==> src/rtl/picomips_seq.sv <==
// picoMIPS multi-cycle control sequencer: fetch/decode/execute FSM with
// Mealy control outputs, multiplier and switch-port handshakes, retired counter.
module picomips_seq #(
  parameter int OPW = 3,
  parameter int CW  = 16
) (
  input  logic           clk,
  input  logic           reset,
  input  logic           run,
  input  logic [OPW-1:0] opcode,
  input  logic           zero,
  input  logic           mul_done,
  input  logic           sw_valid,
  output logic           ir_load,
  output logic           pc_incr,
  output logic           pc_rel,
  output logic           pc_abs,
  output logic           reg_we,
  output logic [1:0]     wb_sel,
  output logic           alu_sub,
  output logic           alu_imm,
  output logic           mul_start,
  output logic           sw_ack,
  output logic           busy,
  output logic [CW-1:0]  retired
);

  typedef enum logic [2:0] {
    S_FETCH,
    S_DECODE,
    S_EXEC,
    S_WAIT_MUL,
    S_WAIT_SW
  } state_t;

  localparam logic [OPW-1:0] OP_NOP  = OPW'(0);
  localparam logic [OPW-1:0] OP_ADD  = OPW'(1);
  localparam logic [OPW-1:0] OP_ADDI = OPW'(2);
  localparam logic [OPW-1:0] OP_SUB  = OPW'(3);
  localparam logic [OPW-1:0] OP_MULI = OPW'(4);
  localparam logic [OPW-1:0] OP_BEQ  = OPW'(5);
  localparam logic [OPW-1:0] OP_JMP  = OPW'(6);
  localparam logic [OPW-1:0] OP_WSW  = OPW'(7);

  localparam logic [1:0] WB_ALU = 2'b00;
  localparam logic [1:0] WB_MUL = 2'b01;
  localparam logic [1:0] WB_SW  = 2'b10;

  state_t          state_q, state_d;
  logic [CW-1:0]   retired_q, retired_d;

  logic            ir_load_c, pc_incr_c, pc_rel_c, pc_abs_c, reg_we_c;
  logic [1:0]      wb_sel_c;
  logic            alu_sub_c, alu_imm_c, mul_start_c, sw_ack_c, busy_c;
  logic            pc_strobe;

  always_comb begin
    state_d     = state_q;
    ir_load_c   = 1'b0;
    pc_incr_c   = 1'b0;
    pc_rel_c    = 1'b0;
    pc_abs_c    = 1'b0;
    reg_we_c    = 1'b0;
    wb_sel_c    = WB_ALU;
    alu_sub_c   = 1'b0;
    alu_imm_c   = 1'b0;
    mul_start_c = 1'b0;
    sw_ack_c    = 1'b0;
    busy_c      = 1'b1;

    unique case (state_q)
      S_FETCH: begin
        if (run) begin
          ir_load_c = 1'b1;
          state_d   = S_DECODE;
        end else begin
          busy_c = 1'b0;
        end
      end

      S_DECODE: state_d = S_EXEC;

      S_EXEC: begin
        state_d = S_FETCH;
        case (opcode)
          OP_NOP: pc_incr_c = 1'b1;
          OP_ADD: begin
            reg_we_c  = 1'b1;
            pc_incr_c = 1'b1;
          end
          OP_ADDI: begin
            reg_we_c  = 1'b1;
            alu_imm_c = 1'b1;
            pc_incr_c = 1'b1;
          end
          OP_SUB: begin
            reg_we_c  = 1'b1;
            alu_sub_c = 1'b1;
            pc_incr_c = 1'b1;
          end
          OP_MULI: begin
            alu_imm_c   = 1'b1;
            mul_start_c = 1'b1;
            state_d     = S_WAIT_MUL;
          end
          OP_BEQ: begin
            alu_sub_c = 1'b1;
            if (zero) pc_rel_c  = 1'b1;
            else      pc_incr_c = 1'b1;
          end
          OP_JMP: pc_abs_c = 1'b1;
          OP_WSW: state_d = S_WAIT_SW;
          default: pc_incr_c = 1'b1;
        endcase
      end

      // Immediate operand stays selected so the multiplier sees a stable B input.
      S_WAIT_MUL: begin
        alu_imm_c = 1'b1;
        if (mul_done) begin
          reg_we_c  = 1'b1;
          wb_sel_c  = WB_MUL;
          pc_incr_c = 1'b1;
          state_d   = S_FETCH;
        end
      end

      S_WAIT_SW: begin
        if (sw_valid) begin
          reg_we_c  = 1'b1;
          wb_sel_c  = WB_SW;
          sw_ack_c  = 1'b1;
          pc_incr_c = 1'b1;
          state_d   = S_FETCH;
        end
      end

      default: state_d = S_FETCH;
    endcase
  end

  // Reset forces every control output low regardless of the state decode.
  assign ir_load   = ir_load_c   & ~reset;
  assign pc_incr   = pc_incr_c   & ~reset;
  assign pc_rel    = pc_rel_c    & ~reset;
  assign pc_abs    = pc_abs_c    & ~reset;
  assign reg_we    = reg_we_c    & ~reset;
  assign wb_sel    = reset ? 2'b00 : wb_sel_c;
  assign alu_sub   = alu_sub_c   & ~reset;
  assign alu_imm   = alu_imm_c   & ~reset;
  assign mul_start = mul_start_c & ~reset;
  assign sw_ack    = sw_ack_c    & ~reset;
  assign busy      = busy_c      & ~reset;
  assign retired   = retired_q;

  assign pc_strobe = pc_incr | pc_rel | pc_abs;

  always_comb begin
    retired_d = retired_q;
    if (pc_strobe && (retired_q != {CW{1'b1}})) retired_d = retired_q + 1'b1;
  end

  always_ff @(posedge clk or posedge reset) begin
    if (reset) begin
      state_q   <= S_FETCH;
      retired_q <= '0;
    end else begin
      state_q   <= state_d;
      retired_q <= retired_d;
    end
  end

  a_pc_onehot: assert property (@(posedge clk) disable iff (reset)
    $onehot0({pc_incr, pc_rel, pc_abs}));
  a_we_strobe: assert property (@(posedge clk) disable iff (reset)
    reg_we |-> pc_strobe);
  a_wb_legal: assert property (@(posedge clk) disable iff (reset)
    wb_sel != 2'b11);

endmodule

==> config.mk <==
export PLATFORM = asap7
export DESIGN_NAME = picomips_seq
export DESIGN_NICKNAME = d
export VERILOG_FILES = /design/src/rtl/picomips_seq.sv
export SDC_FILE = /design/constraint.sdc
export NUM_CORES = 1
export LEC_CHECK = 0
export BUFFER_PORTS_ARGS = -buffer_cell BUFx4_ASAP7_75t_R
export CORE_AREA = 1.5 1.5 7.7 7.9
export CORNER = BC
export CTS_CLUSTER_SIZE = 24
export DETAILED_ROUTE_END_ITERATION = 6
export DIE_AREA = 0 0 9.2 9.4
export PLACE_DENSITY_LB_ADDON = 0.12
export SLEW_MARGIN = 20
export SYNTH_ARGS = -nofsm -noshare
export SYNTH_HDL_FRONTEND = slang
export SYNTH_SLANG_ARGS = --single-unit
==> constraint.sdc <==
# times in ps, capacitances in fF
create_clock -name clk -period 260 [get_ports clk]
set_input_delay 26 -clock clk [delete_from_list [all_inputs] [get_ports clk]]
set_output_delay 26 -clock clk [all_outputs]
set_load 3 [all_outputs]
# Word-level counts from Yosys, hierarchy flattened
# Cells that the tools add are included.
# W data, S select, Z words.
# totals
reg_bits	19
inputBits	9
out_inout_bits	28
wordCells	70
# classes
add_sub_neg	1
n_eq_ne	15
mux	31
bitwise	13
reduce_logical	8
# ops
op	n
$mux W1	19
$add A16 B1 Y16 const B	1
$ne A16 B16 Y1 const B	1
$eq A3 B3 Y1 const B	5
$pmux W3 S5	1
$eq A3 B2 Y1 const B	4
$and A1 B1 Y1	10
$mux W3	3
$eq A3 B1 Y1 const B	2
$logic_not A3 Y1	2
$ne A2 B2 Y1 const B	3
$pmux W1 S3	2
$pmux W3 S2	1
$mux W2	2
$pmux W1 S2	2
$pmux W2 S2	1
$reduce_or A2 Y1	2
$reduce_or A4 Y1	1
$reduce_and A3 Y1	1
$reduce_or A3 Y1	1
$or A1 B1 Y1	2
$logic_and A1 B1 Y1	1
$not A1 Y1	1

# Longest topological paths before layout
# Gate-level depths: netlist (run 1).
# logic_depth
depth_word	8
mapped_depth	8
mapped_depth_nobuf	6

# Least setup slack after synthesis (run 1)
# No wires, ideal clock.
# synth_path
path_type	reg-to-reg
startpoint	reg retired_q[0], in the netlist retired[0]
endpoint	reg retired_q[9], in the netlist retired[9]
setup_time_ps	14.7
arrival_ps	192.5
required_time_ps	245.3
path_slack_ps	52.8
stages_incl_launch_ff	6
path_buffers	0
period_less_slack_ps	207.2
cell_sequence	DFFASRHQNx1 -> OR4x1 -> OR3x1 -> OR4x1 -> OR3x1 -> XNOR2x2
# synth_between
elab_chain_len	2
word_cells_on_any_way	3
cone_classes	add/sub (1); eq/ne (1); reduce/logical (1)
# synth_rtl
item	line	source
start, declared	50	logic [CW-1:0] retired_q, retired_d;
start signal, assigned	169	retired_q <= retired_d;
branches (longest 2 deep; another with $add A16 B1 Y16)	-	
# Parallel ways; which one is timed is not known.
# A chain may end at the register's enable or synchronous reset.

# Final worst setup path (run 1)
# layout_path
startpoint	reg state_q[1]
endpoint	reg retired_q[3], in the netlist retired[3]
# layout_between
elab_chain_len	6
word_cells_on_any_way	12
cone_classes	eq/ne (3); mux (3); bitwise (5); reduce/logical (1)
# layout_rtl
item	line	source
start, declared	49	state_t state_q, state_d;
start signal, assigned	168	state_q <= state_d;
$eq A3 B3 Y1 or $eq A3 B2 Y1 (tied branches)	71	unique case (state_q)
$pmux W1 S3 or $mux W1 (tied branches)	71	
$and A1 B1 Y1 (on tied branches)	144, 145	
$or A1 B1 Y1	156	assign pc_strobe = pc_incr | pc_rel | pc_abs;
$or A1 B1 Y1 (*)	156	
$logic_and A1 B1 Y1 (*)	160	if (pc_strobe && (retired_q != {CW{1'b1}})) retired_d = retired_q + 1'b1;
# Every way passes the cells marked *; elsewhere a longest branch is shown, timed or not.

==> flow_summary.json, run 1 <==
{
  "outcome": "complete, no violations",
  "ys_seq_elements": 19,
  "worst_ir_drop_on_vdd_mv": 4.00,
  "post-place-ws_ps": 29.8,
  "first_global_vias": 1299,
  "cap_viol_max_count": 0,
  "clk_root_buffer_cell": "BUFx2_ASAP7_75t_R",
  "post-route-drc-count": 0,
  "critical_path.max_fanout": 13,
  "cts_hold_buf": 0,
  "required_ps": 282,
  "rr_startpoint": "state_q[1]",
  "critPathArrivalTime_ps": 256,
  "share_clk_of_total_power_pct": 11.6,
  "cts_buf_count": 3,
  "cts_resized": 0,
  "post_route_cells_drive_above_1_share_pct": 32.8,
  "dp_hpwl_um": 302,
  "post_cts.repair.setup_buffers": 0,
  "end_kind": "flip-flop",
  "finalSetupViolCount": 0,
  "drt-pass1-iter-count": 3,
  "clock_path_buffers": 2,
  "maxSlewViolCount": 0,
  "die_width_um": 9.20,
  "clock_tree_from_tritoncts": "built",
  "nets": 199,
  "pwr-share-seq_pct": 37.8,
  "post-route-cell-area_um2": 23.7,
  "route.detailed.vias_per_inst": 5.88,
  "avgSynthCellArea_um2": 0.134,
  "ant_nets": 0,
  "place_congestion": 0.518,
  "cell_area_after_placement_um2": 23.4,
  "criticalPathCategory": "flip-flop to flip-flop",
  "floorplan.die_area_um2": 86.5,
  "setup.reg_to_reg.worst_slack_ps": 26,
  "synth_largest_area_cell": "DFFASRHQNx1_ASAP7_75t_R",
  "hold_violations": 0,
  "num_antenna_cells": 0,
  "static-leakage-power_uw": 0.0132,
  "drt-wirelength-per-cell_um": 1.60,
  "clock_sinks": 19,
  "clk_latency_ps": 34,
  "power_switching_share_pct": 40.3,
  "layout_setup_ws_ps": 26.3,
  "synthesis_warnings": 1,
  "floorplan.rows": 23,
  "floorplan.io_pins": 37,
  "syn2layout_area_growth_pct": 28.7,
  "worstReg2RegEnd": "retired[3]",
  "design.core.area_um2": 38.2,
  "combPwrFrac_pct": 50.6,
  "min_path_type": "input pin to async pin",
  "power.internal_uw": 285,
  "reg2regPathDepth": 6,
  "postRouteWirelength_um": 377,
  "startpoint_types": "flip-flop",
  "detailroute.via_count": 1382,
  "worstMarginPinSlew_ps": 57.2,
  "sum_neg_setup_slack_ps": 0,
  "cell_types_occupying_the_most_area_after_synthesis": "DFFASRHQNx1_ASAP7_75t_R (39%), XNOR2x2_ASAP7_75t_R (7.8%), OR3x1_ASAP7_75t_R (6.6%)",
  "synth_area_um2": 18.4,
  "htree_levels": 1,
  "grt_pass1_wl_um": 623,
  "clock_period_minus_worst_slack_ps": 234,
  "grt_use_total_pct": 5.47,
  "grt_max_degree": 25,
  "synthesis.instances": 138,
  "timing.final.crit_share_pct": 89.9,
  "first_iter_violations": 22,
  "yosys.cell_types.count": 29,
  "chipHeight_um": 9.40,
  "whs_ps": 3.28,
  "synth.top_cell.area_share_pct": 39.1,
  "netSwitchingPower_uw": 192,
  "skew_ps": 2.90,
  "grt_overflow": 0,
  "max_slew_margin_pct": 82.1,
  "power.density_cell_area_nw_per_um2": 20100,
  "seq_total_area_yosys_pct": 39.1,
  "grt_setup_unrepaired": "false",
  "port-buffer-count": 36,
  "maxClockFrequency_mhz": 4280,
  "clkSlewWorstSetupHoldPaths_ps": 24,
  "floorplan.initialDensity_pct": 48.2
}
sequential cells by signal (all words and copies together) (netlist names):
name / cells
retired: 16
state_q: 3
through the flow:
stage          total power [µW]  cells  utilization [%]
3_5_place_dp                427    231             61.3
3_3_place_gp                424    231             61.3
5_1_grt                     496    235             62.1
4_1_cts                     482    235             62.1
2_1_floorplan               367    156                -
6_report                    478    235             62.1
how the worst max path moves through the flow:
stage / startpoint / endpoint / slack, ps / cells past startpoint
2_1_floorplan: retired[0] / retired[9] / 53 / 5
3_3_place_gp: state_q[1] / retired[3] / 33 / 6
3_5_place_dp: state_q[1] / retired[3] / 30 / 6
4_1_cts: state_q[1] / retired[3] / 26 / 6
5_1_grt: state_q[1] / retired[3] / 20 / 6
6_report: state_q[1] / retired[3] / 26 / 6
power by group through the flow:
stage,combinational [µW],sequential [µW],clock (µW)
5_1_grt,252,183,60.6
3_5_place_dp,244,183,0
4_1_cts,244,180,57.1
6_report,242,180,55.4
3_3_place_gp,242,183,0
2_1_floorplan,201,166,0
cells in the mapped netlist:
cell type and number:
INVx1_ASAP7_75t_R 25, DFFASRHQNx1_ASAP7_75t_R 19, OR3x1_ASAP7_75t_R 14, OR4x1_ASAP7_75t_R 12
XNOR2x2_ASAP7_75t_R 9, NOR2x1_ASAP7_75t_R 8, AO21x1_ASAP7_75t_R 5, AND2x2_ASAP7_75t_R 4
AND3x1_ASAP7_75t_R 4, BUFx6f_ASAP7_75t_R 4, AND5x1_ASAP7_75t_R 3, AOI21x1_ASAP7_75t_R 3
BUFx2_ASAP7_75t_R 3, OAI21x1_ASAP7_75t_R 3, OR5x1_ASAP7_75t_R 3, XNOR2x1_ASAP7_75t_R 3
AND4x1_ASAP7_75t_R 2, NAND2x1_ASAP7_75t_R 2, OA21x2_ASAP7_75t_R 2, AO32x1_ASAP7_75t_R 1
AO32x2_ASAP7_75t_R 1, AOI22x1_ASAP7_75t_R 1, BUFx3_ASAP7_75t_R 1, INVx2_ASAP7_75t_R 1
INVx5_ASAP7_75t_R 1, NAND2x2_ASAP7_75t_R 1, NOR2x2_ASAP7_75t_R 1, OA211x2_ASAP7_75t_R 1
TIEHIx1_ASAP7_75t_R 1
cells by family after synthesis:
| logic type | after synthesis | share of synthesized area (%) |
|---|---|---|
| AND/OR/NAND/NOR | 54 | 28.3 |
| buffers and inverters | 35 | 11.6 |
| flip-flops | 19 | 39.1 |
| AO/OA/AOI/OAI | 17 | 10.0 |
| XOR/XNOR | 12 | 10.7 |
| other | 1 | 0.237 |
routing by layer:
layer	global-route usage (%)	wire, µm	vias to the layer above
M7	0	0	-
M6	0	0	0
M5	1.47	11	0
M4	2.64	33	25
M3	10.1	179	80
M2	12.5	153	736
M1	-	-	541
layout by cell type (no fill, tap or decap), drive strengths merged:
cell and instances:
DFFASRHQN 19, INV 27, AND5 3, BUF 41, NAND2 3, AND3 4, NOR2 9, TIEHI 19
OA21 2, AO21 5, OR4 12, XNOR2 12, OR5 3, OAI21 3, OR3 14, AND2 4
AND4 2, AO32 2, AOI21 3, OA211 1, AOI22 1
final cells by class:
| cell class | instances | area, µm² |
|---|---|---|
| sequential | 19 | 7.20 |
| multi-input combinational | 83 | 9.04 |
| timing repair buffer | 37 | 3.76 |
| clock buffer | 4 | 0.292 |
| tap | 46 | 1.34 |
| tie | 19 | 0.831 |
| fill | 234 | 14.5 |
| inverter | 27 | 1.25 |
worst max-delay path, stage by stage (launching register included):
cell	delay (ps)
DFFASRHQNx1_ASAP7_75t_R	66
INVx2_ASAP7_75t_R	14
AND4x1_ASAP7_75t_R	33
AO32x2_ASAP7_75t_R	29
NOR2x2_ASAP7_75t_R	20
OR5x1_ASAP7_75t_R	37
XNOR2x2_ASAP7_75t_R	22
No activity file was read; power rests on OpenSTA's default activity.
==> run 2, diff against run 1 <==
clock period = 285 ps   (was 260 ps; I/O delays follow)
==> flow_summary.json, run 2 (same netlist as run 1, synthesis figures left out) <==
{
  "outcome": "complete, no violations",
  "worstMarginPinSlew_ps": 58.3,
  "cp_cell_sequence": "INVx1 > OR4x1 > AOI21x1 > AO21x1 > BUFx4",
  "power.density_cell_area_nw_per_um2": 18500,
  "place_congestion": 0.513,
  "cap_viol_max_count": 0,
  "sum_neg_setup_slack_ps": 0,
  "clock_sinks": 19,
  "timing.critical_path.slowest_stage_cell": "DFFASRHQNx1_ASAP7_75t_R",
  "grt_setup_unrepaired": "false",
  "largest_reg_flops": 16,
  "detailroute.via_count": 1393,
  "min_path_type": "input pin to async pin",
  "post-route-drc-count": 0,
  "end_kind": "primary output",
  "num_antenna_cells": 0,
  "die_width_um": 9.20,
  "criticalPathCategory": "flip-flop to primary output",
  "grt_max_degree": 25,
  "grt_overflow": 0,
  "ant_nets": 0,
  "post-route-cell-area_um2": 23.6,
  "clock_path_buffers": 2,
  "max_stage_delay_ps": 64,
  "report.power.total_uw": 437,
  "floorplan.initialDensity_pct": 48.2,
  "worst_ir_drop_on_vdd_mv": 3.99,
  "wl_m2_um": 146,
  "clk_root_buffer_cell": "BUFx2_ASAP7_75t_R",
  "final.fill_count": 224,
  "clkSlewWorstSetupHoldPaths_ps": 26,
  "clock_period_minus_worst_slack_ps": 239,
  "nets": 198,
  "cell_area_after_placement_um2": 23.3,
  "grt_use_total_pct": 5.29,
  "static-leakage-power_uw": 0.0131,
  "m3WireLength_um": 179,
  "clock_tree_from_tritoncts": "built",
  "syn2layout_area_growth_pct": 28.3,
  "port-buffer-count": 36,
  "design.core.area_um2": 38.2,
  "clk_latency_ps": 36,
  "critPathArrivalTime_ps": 210,
  "hold_violations": 0,
  "first_iter_violations": 35,
  "critical_path.max_fanout": 9,
  "maxClockFrequency_mhz": 4190,
  "max_slew_margin_pct": 81.8,
  "chipHeight_um": 9.40,
  "first_global_vias": 1256,
  "crit_family": "flip-flops",
  "skew_ps": 3.94,
  "mostFrequentLayoutCell": "BUFx4_ASAP7_75t_R",
  "maxSlewViolCount": 0,
  "drt-wirelength-per-cell_um": 1.61,
  "drt-pass1-iter-count": 3,
  "cts_buf_count": 3,
  "setup.reg_to_reg.worst_slack_ps": 50,
  "post_cts.repair.setup_buffers": 0,
  "htree_levels": 1,
  "postRouteWirelength_um": 376,
  "post_route_cells_drive_above_1_share_pct": 32.4,
  "layout.area.seq_um2": 7.20,
  "cts_hold_buf": 0,
  "final_cell_mix": "BUFx4_ASAP7_75t_R (36), INVx1_ASAP7_75t_R (25), DFFASRHQNx1_ASAP7_75t_R (19), TIEHIx1_ASAP7_75t_R (19), OR3x1_ASAP7_75t_R (14)",
  "multi_input_comb_area_um2": 9.04,
  "startpoint_types": "flip-flop",
  "grt_pass1_wl_um": 601,
  "worst-path-buf-inv": 2,
  "dp_hpwl_um": 303,
  "cts_resized": 0,
  "floorplan.io_pins": 37,
  "floorplan.die_area_um2": 86.5,
  "timing.final.crit_share_pct": 83.7,
  "wl_m4_um": 34,
  "route.detailed.vias_per_inst": 5.95,
  "required_ps": 257,
  "floorplan.rows": 23,
  "finalSetupViolCount": 0
}
run 2: cell count changes in the layout (fill, tap and decap cells not counted), sizes merged:
| cell | change |
|---|---|
| BUF | -2 |
| INV | +1 |
run 2: layer usage:
metal,up-vias,share of wire (%),global-route usage (%)
M2,743,39,11.7
M3,86,48,10.2
M1,540,-,-
M4,24,9.0,2.36
M6,0,0,0
M5,0,4.0,1.47
M7,-,0,0
run 2: worst paths after layout:
check	start	end	cells after the start
hold reg to reg	retired[15]	retired[15]	1
setup / recovery	state_q[2]	reg_we	5
hold / removal	reset	state_q[1]	2
max in group asynchronous	reset	retired[11]	2
min in group clk	sw_valid	state_q[2]	3
setup reg to reg	state_q[1]	retired[3]	6
run 2: final cells by class:
cell class | count | area share [%]
multi-input cells | 83 | 38.2
flip-flops and latches | 19 | 30.5
clock inverters | 1 | 0.370
inverters | 27 | 5.30
repair buffers | 36 | 15.5
well taps | 46 | 5.67
clock buffers | 3 | 0.925
tie cells | 19 | 3.51
run 2: power by group:
part / total, µW / switching, µW / internal [µW] / leakage, µW
registers: 167 / 40.3 / 126 / 0.00221
logic: 219 / 104 / 115 / 0.0107
clock network: 52.3 / 35.6 / 16.7 / 0.000196
total: 437 / 180 / 258 / 0.0131
run 2: per-stage QoR:
step / worst slack, ps / utilization (%) / hold WS [ps] / cells
floorplan: 77.8 / - / 33.0 / 156
global placement: 57.1 / 61.1 / 43.5 / 230
detailed placement: 53.5 / 61.1 / 44.0 / 230
CTS: 47.4 / 61.9 / 3.65 / 234
global route: 39.9 / 61.9 / 3.02 / 234
finish: 46.4 / 61.9 / 3.31 / 234
==> run 3, diff against run 2 <==
clock period = 240 ps   (was 285 ps; I/O delays follow)
==> flow_summary.json, run 3 (same netlist as run 1, synthesis figures left out) <==
{
  "combPwrFrac_pct": 52.9,
  "drt-pass1-iter-count": 2,
  "drt-wirelength-per-cell_um": 1.58,
  "rr_startpoint": "state_q[0]",
  "postRouteWirelength_um": 377,
  "timing.final.crit_share_pct": 96.3,
  "critPathArrivalTime_ps": 253,
  "netSwitchingPower_uw": 211,
  "sum_neg_setup_slack_ps": 0,
  "power.internal_uw": 318,
  "post_cts.repair.setup_buffers": 0,
  "chipHeight_um": 9.40,
  "required_ps": 262,
  "maxClockFrequency_mhz": 4330,
  "floorplan.io_pins": 37,
  "num_antenna_cells": 0,
  "clk_latency_ps": 34,
  "criticalPathCategory": "flip-flop to flip-flop",
  "grt_max_degree": 24,
  "post-place-ws_ps": 14.0,
  "pwr-share-seq_pct": 35.9,
  "holdCritStartpoint": "sw_valid",
  "min_path_cells": 3,
  "static-leakage-power_uw": 0.0134,
  "final_cell_mix": "BUFx4_ASAP7_75t_R (36), INVx1_ASAP7_75t_R (25), DFFASRHQNx1_ASAP7_75t_R (19), TIEHIx1_ASAP7_75t_R (19), OR3x1_ASAP7_75t_R (14)",
  "startpoint_types": "flip-flop",
  "clk_root_buffer_cell": "BUFx2_ASAP7_75t_R",
  "dp_hpwl_um": 302,
  "worstMarginPinSlew_ps": 54.6,
  "reg2regPathDepth": 6,
  "port-buffer-count": 36,
  "outcome": "complete, no violations",
  "post_route_cells_drive_above_1_share_pct": 34.2,
  "detailroute.via_count": 1406,
  "worst_ir_drop_on_vdd_mv": 4.74,
  "grt_pass1_wl_um": 612,
  "post-route-drc-count": 0,
  "nets": 203,
  "multi_input_comb_area_um2": 9.04,
  "design.core.area_um2": 38.2,
  "whs_ps": 10.5,
  "cts_buf_count": 3,
  "cap_viol_max_count": 0,
  "grt_setup_unrepaired": "false",
  "route.detailed.vias_per_inst": 5.88,
  "mostFrequentLayoutCell": "BUFx4_ASAP7_75t_R",
  "maxSlewViolCount": 0,
  "clock_period_minus_worst_slack_ps": 231,
  "cts_hold_buf": 0,
  "end_kind": "flip-flop",
  "crit_path_start": "state_q[0]",
  "hold_violations": 0,
  "final.fill_count": 221,
  "max_slew_margin_pct": 82.9,
  "clock_sinks": 19,
  "grt_overflow": 0,
  "cts_resized": 0,
  "skew_ps": 2.51,
  "critical_path.max_fanout": 13,
  "min_path_type": "input pin to flip-flop",
  "finalSetupViolCount": 0,
  "layout_setup_ws_ps": 8.89,
  "syn2layout_area_growth_pct": 30.6,
  "grt_use_total_pct": 5.38,
  "clkSlewWorstSetupHoldPaths_ps": 24,
  "ant_nets": 0,
  "htree_levels": 1,
  "floorplan.rows": 23,
  "floorplan.die_area_um2": 86.5,
  "power_switching_share_pct": 39.9,
  "first_iter_violations": 58,
  "die_width_um": 9.20,
  "share_clk_of_total_power_pct": 11.3,
  "first_global_vias": 1304,
  "floorplan.initialDensity_pct": 48.2,
  "clock_path_buffers": 2,
  "place_congestion": 0.513,
  "layout.area.seq_um2": 7.20,
  "clock_tree_from_tritoncts": "built",
  "power.density_cell_area_nw_per_um2": 22000,
  "largest_reg_flops": 16
}
==> run 3: cell count changes in the layout (fill, tap and decap cells not counted), sizes merged <==
cell  delta
BUF      +6
INV      -1
==> run 3: area by class of cell <==
| class | instances | share of cell area, % |
|---|---|---|
| inverter | 27 | 5.21 |
| multi-input combinational | 83 | 37.6 |
| tap | 46 | 5.57 |
| timing repair buffer | 41 | 17.1 |
| tie | 19 | 3.45 |
| clock buffer | 4 | 1.21 |
| sequential | 19 | 29.9 |
==> run 3: worst max-delay path, cell delays in order, from the launching register on <==
cell and delay (ps):
DFFASRHQNx1_ASAP7_75t_R 65, NAND2x2_ASAP7_75t_R 17, OR3x1_ASAP7_75t_R 29, AOI21x1_ASAP7_75t_R 19, NOR2x2_ASAP7_75t_R 25, OR5x1_ASAP7_75t_R 38
XNOR2x2_ASAP7_75t_R 22
==> run 3: worst paths after layout <==
| path | end | slack, ps |
|---|---|---|
| setup / recovery | retired[3] | 9 |
| hold / removal | state_q[2] | 11 |
| setup reg to reg | retired[3] | 9 |
| hold reg to reg | retired[15] | 44 |
| max in group asynchronous | retired[9] | 207 |
| min in group asynchronous | state_q[0] | 19 |
==> run 3: metal layers <==
| metal | share of wire, % | track usage, % | wire (µm) | up-vias |
|---|---|---|---|---|
| M5 | 2.7 | 1.67 | 10 | 0 |
| M6 | 0 | 0 | 0 | 0 |
| M4 | 9.8 | 2.78 | 37 | 22 |
| M3 | 51 | 10.8 | 192 | 70 |
| M1 | - | - | - | 551 |
| M7 | 0 | 0 | 0 | - |
| M2 | 36 | 11.0 | 137 | 763 |
==> run 3: power groups by stage <==
stage	Sequential [µW]	Clock, µW	Combinational (µW)
after global placement	192	0	279
after global routing	193	65.1	291
after floorplan	180	0	218
final	190	59.7	280
after detailed placement	193	0	281
after CTS	190	60.8	282
==> run 3: through the flow <==
step / std cells / instance area [µm²] / total power [µW] / utilization, %
after CTS: 239 / 24.1 / 533 / 63.0
after floorplan: 156 / 19.2 / 397 / -
after global placement: 235 / 23.8 / 472 / 62.2
after detailed placement: 235 / 23.8 / 474 / 62.2
final: 239 / 24.1 / 529 / 63.0
after global routing: 239 / 24.1 / 549 / 63.0
